$ cat src/rtl/pingpang_packer.sv
// -----------------------------------------------------------------------------
// pingpang_packer
//   Packs a stream of 32-bit words into 128-bit words using two ping-pong
//   buffers. The write side fills one buffer while the read side drains the
//   other, so with dout_ready held high the input never stalls.
//
//   Handshake rule (both sides): a transfer happens on a rising clk edge
//   where valid && ready are both high. valid never depends on ready.
//   din_ready and dout/dout_valid are combinational from registered state.
//
// Ports
//   clk        in   1    system clock, rising edge
//   rst_n      in   1    synchronous active-low reset
//   din        in   32   narrow input word
//   din_valid  in   1    din carries a word
//   din_ready  out  1    a word can be accepted this cycle
//   dout       out  128  packed wide word (buffer selected by read pointer)
//   dout_valid out  1    dout holds a complete word
//   dout_ready in   1    downstream accepts dout this cycle
//
// Configuration
//   PINGPANG_MSB_FIRST_EN  defined: first word of a group lands in bits
//                          [127:96]; undefined: first word in bits [31:0].
// -----------------------------------------------------------------------------
module pingpang_packer (
   input  logic         clk,
   input  logic         rst_n,
   input  logic [31:0]  din,
   input  logic         din_valid,
   output logic         din_ready,
   output logic [127:0] dout,
   output logic         dout_valid,
   input  logic         dout_ready
);

   logic [127:0] r_buf0;
   logic [127:0] r_buf1;
   logic [1:0]   r_full;
   logic         r_wr_sel;
   logic         r_rd_sel;
   logic [1:0]   r_wcnt;

   logic         w_accept;
   logic         w_drain;
   logic         w_last;
   logic [1:0]   w_lane;
   logic [1:0]   w_full_nxt;

   assign din_ready  = !r_full[r_wr_sel];
   assign dout       = r_rd_sel ? r_buf1 : r_buf0;
   assign dout_valid = r_full[r_rd_sel];

   assign w_accept = din_valid && din_ready;
   assign w_drain  = dout_valid && dout_ready;
   assign w_last   = (r_wcnt == 2'd3);

   // 32-bit lane within the 128-bit buffer that the current word fills.
`ifdef PINGPANG_MSB_FIRST_EN
   assign w_lane = ~r_wcnt;
`else
   assign w_lane = r_wcnt;
`endif

   // Fill and drain can hit the same cycle; they always target different
   // buffers (fill needs its buffer empty, drain needs its buffer full),
   // so applying both updates independently is safe.
   always_comb begin
      w_full_nxt = r_full;
      if (w_drain) begin
         w_full_nxt[r_rd_sel] = 1'b0;
      end
      if (w_accept && w_last) begin
         w_full_nxt[r_wr_sel] = 1'b1;
      end
   end

   always_ff @(posedge clk) begin
      if (!rst_n) begin
         r_buf0   <= '0;
         r_buf1   <= '0;
         r_full   <= 2'b00;
         r_wr_sel <= 1'b0;
         r_rd_sel <= 1'b0;
         r_wcnt   <= 2'd0;
      end else begin
         if (w_accept) begin
            if (!r_wr_sel) begin
               r_buf0[{w_lane, 5'd0} +: 32] <= din;
            end else begin
               r_buf1[{w_lane, 5'd0} +: 32] <= din;
            end
            r_wcnt <= r_wcnt + 2'd1;
            if (w_last) begin
               r_wr_sel <= ~r_wr_sel;
            end
         end
         if (w_drain) begin
            r_rd_sel <= ~r_rd_sel;
         end
         r_full <= w_full_nxt;
      end
   end

endmodule

$ cat config.mk
export PLATFORM = ihp-sg13g2
export DESIGN_NAME = pingpang_packer
export DESIGN_NICKNAME = d
export VERILOG_FILES = /design/src/rtl/pingpang_packer.sv
export SDC_FILE = /design/constraint.sdc
export NUM_CORES = 1
export LEC_CHECK = 0
export BUFFER_PORTS_ARGS = -buffer_cell sg13g2_buf_2
export CELL_PAD_IN_SITES_DETAIL_PLACEMENT = 1
export CELL_PAD_IN_SITES_GLOBAL_PLACEMENT = 1
export CORE_MARGIN = 20
export CORE_UTILIZATION = 44
export DETAILED_ROUTE_END_ITERATION = 12
export PLACE_DENSITY = 0.86
export SLEW_MARGIN = 20
export SYNTH_ARGS = -nofsm -noshare
export SYNTH_HDL_FRONTEND = slang
export SYNTH_SLANG_ARGS = --single-unit
$ cat constraint.sdc
create_clock -name clk -period 1.2 [get_ports clk]
set_input_delay 0.06 -clock clk [delete_from_list [all_inputs] [get_ports clk]]
set_output_delay 0.06 -clock clk [all_outputs]
set_load 0.05 [all_outputs]
Word-level counts from Yosys, hierarchy flattened
Cells that the tools add are included.
- flip-flop bits (word level): 262
- input bits: 36
- output and inout port bits: 130
- logic and storage cells: 42
- $add $sub $neg: 2
- magnitude comparators: 4
- equal/unequal tests: 1
- shift operators: 2
- muxes and demuxes: 13
- bitwise logic cells: 5
- reduce and logical (&&, ||, !) cells: 9
- operator list (operator ; number):
    $bwmux W128 ; 2
    $mux W128 ; 1
    $shift A32 B9 Y128 const A ; 1
    $shiftx A32 B9 Y128 ; 1
    $neg A7 Y9 ; 1
    $mux W1 ; 6
    $reduce_and A2 Y1 ; 3
    $logic_and A1 B1 Y1 ; 5
    $lt A1 B2 Y1 const B ; 2
    $mux W2 ; 2
    $add A2 B1 Y2 const B ; 1
    $and A2 B2 Y2 ; 1
    $demux W1 S1 ; 2
    $eq A2 B2 Y1 const B ; 1
    $ge A1 B1 Y1 const B ; 2
    $not A1 Y1 ; 2
    $not A2 Y2 ; 1
    $or A2 B2 Y2 ; 1
    $logic_not A1 Y1 ; 1

Logic depth before layout (Yosys ltp)
Gate-level depths: netlist of run 1.
- depth after elaboration: 9
- mapped depth: 6

Least setup slack after synthesis of run 1
OpenSTA, ideal clock, no wires.
- kind: register to register
- from: register r_wr_sel
- to: register r_buf0[64]
- arrival time: 990 ps
- data required time: 1078 ps
- slack: 88 ps
- cell stages (with the launch flop): 6
- cell sequence: dfrbpq_1 > buf_16 > nand2b_2 > nor4_2 > buf_8 > mux2_1
- cells in the longest elaborated chain, start to end: 5
- RTL lines (what ; line ; RTL):
    from (decl) ; 39 ; logic r_wr_sel;
    from (signal assigned) ; 94 ; r_wr_sel <= ~r_wr_sel;
    $mux W1 (not written as such) (2 in series) ; 49 ; assign din_ready = !r_full[r_wr_sel];
    $logic_not A1 Y1 ; 49 ;
    $logic_and A1 B1 Y1 ; 53 ; assign w_accept = din_valid && din_ready;
    $reduce_and A2 Y1 (no source line) (*) ; - ;
    to (signal, indexed assignment) ; 88 ; r_buf0[{w_lane, 5'd0} +: 32] <= din;
    to (decl) ; 36 ; logic [127:0] r_buf0;
Mark *: on every way between the ends. The rest lies on a longest branch, timed or not. The select of a mux whose other input is x is not followed.
A chain may end at the register's enable or synchronous reset.

Final worst setup path of run 1
- from: register r_rd_sel
- to: output port dout[42]
- cells in the longest elaborated chain, start to end: 1
- RTL lines (what ; line ; RTL):
    from (decl) ; 40 ; logic r_rd_sel;
    from (signal assigned) ; 98 ; r_rd_sel <= ~r_rd_sel;
    $mux W128 ; 50 ; assign dout = r_rd_sel ? r_buf1 : r_buf0;
    to (decl) ; 31 ; output logic [127:0] dout,
Every way passes these cells.

==> impl_results.md, run 1 <==
* Via-to-Cell Ratio at 5.41
* Starting Density at 0.447
* WP data required at 1.14 ns
* Tapcells at 0
* Fill cells at approximately 3100
* Syn avg cell area at around 22 um^2
* Setup TNS at 0 ns
* Max VDD drop at 0.00928 V
* Die area at 74800 um^2
* Total power at around 0.021 W
* Synthesized area at 24000 um^2
* Post-synthesis simple-gate area fraction at 0.118
* Count of cell types in the netlist at 29
* WP depth at 4
* Psw at 0.00351 W
* Initial drt markers at 351
* Max Cap Viol at 0
* Core area at 53700 um^2
* Die Span Y at between 200 and 300 um
* Worst path most repeated cell: buf_4
* CTS H-tree depth at 3
* Ant. Diodes at 0
* RD Place Congestion at 0.530
* All-Layer GR Usage at 0.0876
* Area Growth Syn to Fin at 29.0%
* RSZ-0062 raised after global routing: true
* Setup Viol. Count Final at 0
* Die Wd at around 270 um
* Final Instance Area at 30900 um^2
* Worst-margin pin slew at ~0.26 ns
* Initial antenna violation count at 0
* Metal3 WL at 20.9 mm
* Multi-input logic area at 9980 um^2
* Final Hold Fails at 0
* Final worst path period share at 0.987
* Vias at ~8600
* Final wirelength at 49.7 mm
* Switching fraction of total power at 0.164
* Synth top area share at 0.535
* Port bufs at 165
* Post-DR wirelength/cell at 31.3 um
* Family with the most delay on the worst path: buffers and inverters
* Leakage at roughly 1500 nW
* Slew Viols, Final at 0
* Worst path buffer plus inverter count at 3
* FF+latch count, synth at 262
* Clock Latency Late Sink at 0.31 ns
* Compound-Gate Fraction of Synth Area at 0.00431
* Antenna viol nets, final at 0
* First-pass GRT wire length at 74.9 mm
* Crit path largest cell delay at approximately 0.22 ns
* Crit-path slowest cell: dfrbpq_2
* FF/Latch Area at 12800 um^2
* Setup crit start kind: flop
* Seq/Total Area, Yosys at 0.535
* I/O pins at 166
* Worst-path fanout max at 8
* Fin crit period at 1.18 ns
* Cts bufs inserted at 42
* Crit path cell chain: buf_8 -> buf_4 -> mux2_1 -> buf_4
* Dominant cell type by area after synthesis: dfrbpq_1
* CP arrival at between 1 and 1.5 ns
* CTS tree: built
* Fmax at 844 MHz
* Pint at ~0.018 W
* Largest net degree at the start of global routing at 9
* Synth Warn # at 1
* Clk network pwr share at 0.377
* Crit path kind: reg2out
* Hold Path Class: in2reg
* Pins over their fanout limit at 0
* Flop2flop setup slack at around 0.06 ns
* Synth top area cells: dfrbpq_1 54%, mux2_1 29%, and2_1 11%
* CTS sink count at 262
* Gate power share at 0.059
* # nets final at about 1600
* Sequential share of power at 0.564
* Reg2Reg Depth at 5
* XOR/XNOR Fraction of Synth Area at 0
* Post-Layout Cell Count at 1590
* Hold Path Cell Cnt at 4
* Worst-path clk slew at 0.03 ns
* Routed length on Metal4 at 498 um
* Mux contribution to synthesized area at 0.292
* PwrDens at 693 nW/um^2
* Row count at 61
* Clk buf depth at 3
* Hpwl dp at about 37 mm
* Synthesized instance count at about 1100
* Placed cell area at 27600 um^2
* Main combinational cell family by area after synthesis: multiplexers
* Overflow after GRT at 0
* CP Capture Type: output port
* DRT Pass-1 Iters at 4
* Number of global-route vias before repair at roughly 10000
* Top sig layer: Metal5
* Slew headroom at 0.894
* Metal2 wire length at about 28 mm
* Residual DRC at 0
* Share of cells above drive strength 1 at 0.199
* Final Util at 0.576
* Clock Root Buffer: buf_8
* Status: completed
* Clk_skew at about 0.0066 ns
* Placed cells at 1534
-- cells in the mapped netlist (all sizes together) --
library cell and instances:
inv 6, nand2 2, a21oi 6, mux2 386, a21o 1, nand3 1
buf 113, o21ai 4, nand4 1, nand3b 2, or2 1, tiehi 1
nor2 1, nand2b 2, nor2b 2, nor3 1, dfrbpq 262, and3 1
and2 288, nor4 2, or3 3
-- placed cells by master, fill, tap and decap left out --
master / instances
a21o_1: 1
a21oi_1: 6
and2_1: 288
and3_1: 1
buf_1: 62
buf_16: 48
buf_2: 82
buf_4: 114
buf_8: 48
dfrbpq_1: 260
dfrbpq_2: 2
dlygate4sd3_1: 1
inv_1: 5
inv_2: 2
mux2_1: 372
mux2_2: 14
nand2_1: 1
nand2_2: 1
nand2b_1: 1
nand2b_2: 1
nand3_1: 1
nand3b_1: 2
nand4_1: 1
nor2_1: 1
nor2b_1: 1
nor2b_2: 1
nor3_1: 1
nor4_2: 2
o21ai_1: 4
or2_1: 1
or3_1: 2
or3_2: 1
tiehi: 262
-- registers in the layout, summed over array words and instances, names as in the netlist --
| register | count |
|---|---|
| r_wr_sel | 1 |
| r_rd_sel | 1 |
| r_wcnt | 2 |
| r_buf0 | 128 |
| r_full | 2 |
| r_buf1 | 128 |
-- metrics by stage --
stage          hold WS (ns)  setup WS (ns)
3_5_place_dp          0.306         0.0426
4_1_cts              0.0662        -0.0325
3_3_place_gp          0.293          0.120
6_report             0.0827         0.0151
5_1_grt              0.0732        -0.0607
2_1_floorplan         0.195         0.0876
-- cell families after synthesis --
| group | count (synthesis) |
|---|---|
| buffers and inverters | 119 |
| flip-flops | 262 |
| AND/OR/NAND/NOR | 307 |
| multiplexers | 386 |
| AO/OA/AOI/OAI | 11 |
| other | 1 |
-- tightest hold or removal path, delay by kind of cell --
kind,cells,cell delay [ns]
simple gates,2,0.15
buf+inv,1,0.08
compound gates,1,0.06
-- what timing repair did --
| item | in CTS | in global routing |
|---|---|---|
| setup buffers | 0 | 5 |
| endpoints found under the hold margin | 2 | 0 |
| hold buffers | 1 | 0 |
| gates resized for setup | 108 | 87 |
| pin swaps | 0 | 2 |
| endpoints found under the setup margin | 114 | 134 |
-- final cells by class --
class,count,share of cell area
multi-input combinational,704,0.323
clock buffer,49,0.0655
clock inverter,1,0.000235
tie,262,0.0615
inverter,6,0.00111
timing repair buffer,306,0.134
sequential,262,0.415
-- final timing paths --
check | startpoint | to
hold / removal | din_valid | r_wcnt[1]
setup reg to reg | r_wcnt[1] | r_buf0[70]
hold reg to reg | r_wcnt[0] | r_wcnt[0]
setup / recovery | r_rd_sel | dout[42]
-- metal layers --
layer | vias up | global-route usage
Metal2 | 3928 | 0.226
Metal3 | 81 | 0.133
Metal4 | 3 | 0
Metal1 | 4589 | -
Metal5 | - | 0
-- power groups by stage --
stage,sequential [W],combinational [W],clock [W]
2_1_floorplan,0.0122,0.000830,0
3_3_place_gp,0.0122,0.00115,0
3_5_place_dp,0.0122,0.00117,0
4_1_cts,0.0121,0.00122,0.00814
5_1_grt,0.0121,0.00138,0.00847
6_report,0.0121,0.00127,0.00808
(Power assumes the default switching activity.)
==> inputs of run 2 (changes only) <==
Settings changed: ABC_AREA set to 1, CORE_UTILIZATION 44 to 43.
==> impl_results.md, run 2 <==
* Seq/Total Area, Yosys at 0.518
* Clk_skew at 0.0103 ns
* All-Layer GR Usage at 0.105
* FF-to-FF Start: r_wcnt[0]
* Commonest non-fill, non-tap cell in the layout: tiehi
* Die Wd at 280 um
* Ant. Diodes at 0
* DRT Pass-1 Iters at 5
* Synthesized instance count at 1400
* Setup crit start kind: flop
* Starting Density at 0.441
* Synth Warn # at 1
* Dominant cell type by area after synthesis: dfrbpq_1
* Clk buf depth at 3
* Status: completed
* I/O pins at 166
* CTS sink count at 262
* First-pass GRT wire length at 95.0 mm
* CP arrival at roughly 1.3 ns
* Tapcells at 0
* Via-to-Cell Ratio at about 6
* Crit-path slowest cell: dfrbpq_2
* WHS at 0.0293 ns
* Total power at 0.0217 W
* Initial antenna violation count at 0
* Worst-path clk slew at ~0.030 ns
* Max Cap Viol at 0
* Max VDD drop at roughly 0.017 V
* Top_reg_cell synth: dfrbpq_1
* Top flop regs: r_buf0: 128 flops, r_buf1: 128 flops
* Final Hold Fails at 0
* CTS tree: built
* Antenna viol nets, final at 0
* Worst-margin pin slew at between 0.2 and 0.3 ns
* Area Growth Syn to Fin at 28.6%
* FF+latch count, synth at 262
* Leakage at 1540 nW
* Worst path most repeated cell: nor2_2
* CP startpoint: r_wcnt[0]
* Number of global-route vias before repair at 12542
* WP data required at 1.37 ns
* Most frequent cells after synthesis: 262 x dfrbpq_1, 172 x nand2_1, 135 x a21oi_1
* Hold path startpoint: din[24]
* Fill cells at 3639
* Fmax at between 800 and 900 MHz
* Pins over their fanout limit at 0
* Clock Latency Late Sink at 0.31 ns
* Setup Viol. Count Final at 0
* Port bufs at 165
* Overflow after GRT at 0
* Final worst path period share at 0.972
* Die Span Y at 280 um
* Post-DR wirelength/cell at 33.0 um
* Vias at 11782
* Most frequent cells in the layout: 262 x tiehi, 257 x dfrbpq_1, 170 x nand2_1
* Slew Viols, Final at 0
* RD Place Congestion at 0.508
* RSZ-0062 raised after global routing: true
* Worst-path fanout max at 8
* Hpwl dp at 46.9 mm
* CP Capture Type: flop
* Fin crit period at approximately 1.2 ns
* Core area at 56200 um^2
* Share of cells above drive strength 1 at 0.253
* Synth top area share at 0.518
* Crit path cell chain: inv_2 -> nor2_2 -> inv_4 -> nor2_2 -> buf_1 -> buf_8 -> nor2_2 -> nor3_2
* PwrDens at 680 nW/um^2
* Final wirelength at 64.7 mm
* CTS H-tree depth at 3
* Die area at 78500 um^2
* Most common cell in the netlist: dfrbpq_1
* Syn avg cell area at 17.7 um^2
* Hold Path Class: in2reg
* Clock Root Buffer: buf_8
* Synth top area cells: dfrbpq_1 52%, mux2_1 9.4%, nand2_1 5.0%
* Slew headroom at 0.898
* Count of cell types in the netlist at 24
* Cts bufs inserted at 42
* Largest net degree at the start of global routing at 9
* Initial drt markers at ~700
* Residual DRC at 0
* Row count at 62
* Crit path kind: reg2reg
* Synthesized area at 24800 um^2
* # nets final at 1993
* Crit path largest cell delay at 0.22 ns
## run 2: per-layer routing
metal   GRT usage  up-vias  wire length [um]
Metal5          0        -                 6
Metal4    0.00208        2              2300
Metal3      0.162      301             27600
Metal2      0.264     5683             34800
Metal1          -     5796                 -
## run 2: kinds of logic (layout without fill, tap and decap cells)
family          count (synthesis)  in the layout  synth area share
compound gates                138            138            0.0505
buf+inv                       168            470            0.0780
simple gates                  703            703             0.260
mux                           128            128            0.0936
other cells                     1            262          0.000293
flops                         262            262             0.518
## run 2: worst max-delay path: cells and delay by family (launching register included)
kind,cells,cell delay (ns)
simple gates,4,0.37
buf+inv,4,0.45
flops,1,0.22
## run 2: final cells by class
type / instances / area (um^2) / area share
Timing Repair Buffer: 409 / 4910 / 0.154
Inverter: 11 / 81.6 / 0.00256
Clock inverter: 1 / 7.26 / 0.000228
Clock buffer: 49 / 2030 / 0.0635
Multi-Input combinational cell: 969 / 10100 / 0.317
Sequential cell: 262 / 12800 / 0.403
Tie cell: 262 / 1900 / 0.0596
## run 2: worst paths after layout
check | endpoint | slack (ns) | cells past startpoint
setup / recovery | r_buf1[55] | 0.03 | 8
hold / removal | r_buf0[120] | 0.03 | 3
setup reg to reg | r_buf1[55] | 0.03 | 8
hold reg to reg | r_buf0[43] | 0.30 | 2
## run 2: power by group
group          internal [W]  switching (W)
sequential           0.0120      0.0000594
combinational      0.000469       0.000985
clock               0.00538        0.00277
total                0.0179        0.00382
## run 2: timing repair
item                                    in CTS  in global routing
resized for setup                          108                115
endpoints found under the setup margin     129                201
hold buffers                                 2                  0
pin swaps                                    1                  5
endpoints found under the hold margin        3                  0
setup buffers                                3                 16
## run 2: per-stage QoR
| step | util | setup TNS [ns] | setup WS, ns | cell area [um^2] | cells |
|---|---|---|---|---|---|
| 2_1_floorplan | - | 0 | 0.240 | 26700 | 1661 |
| 3_3_place_gp | 0.505 | 0 | 0.0386 | 28400 | 1892 |
| 3_5_place_dp | 0.505 | -0.00705 | -0.00359 | 28400 | 1892 |
| 4_1_cts | 0.553 | -0.00328 | -0.00282 | 31100 | 1947 |
| 5_1_grt | 0.567 | -1.18 | -0.0447 | 31900 | 1963 |
| 6_report | 0.567 | 0 | 0.0338 | 31900 | 1963 |
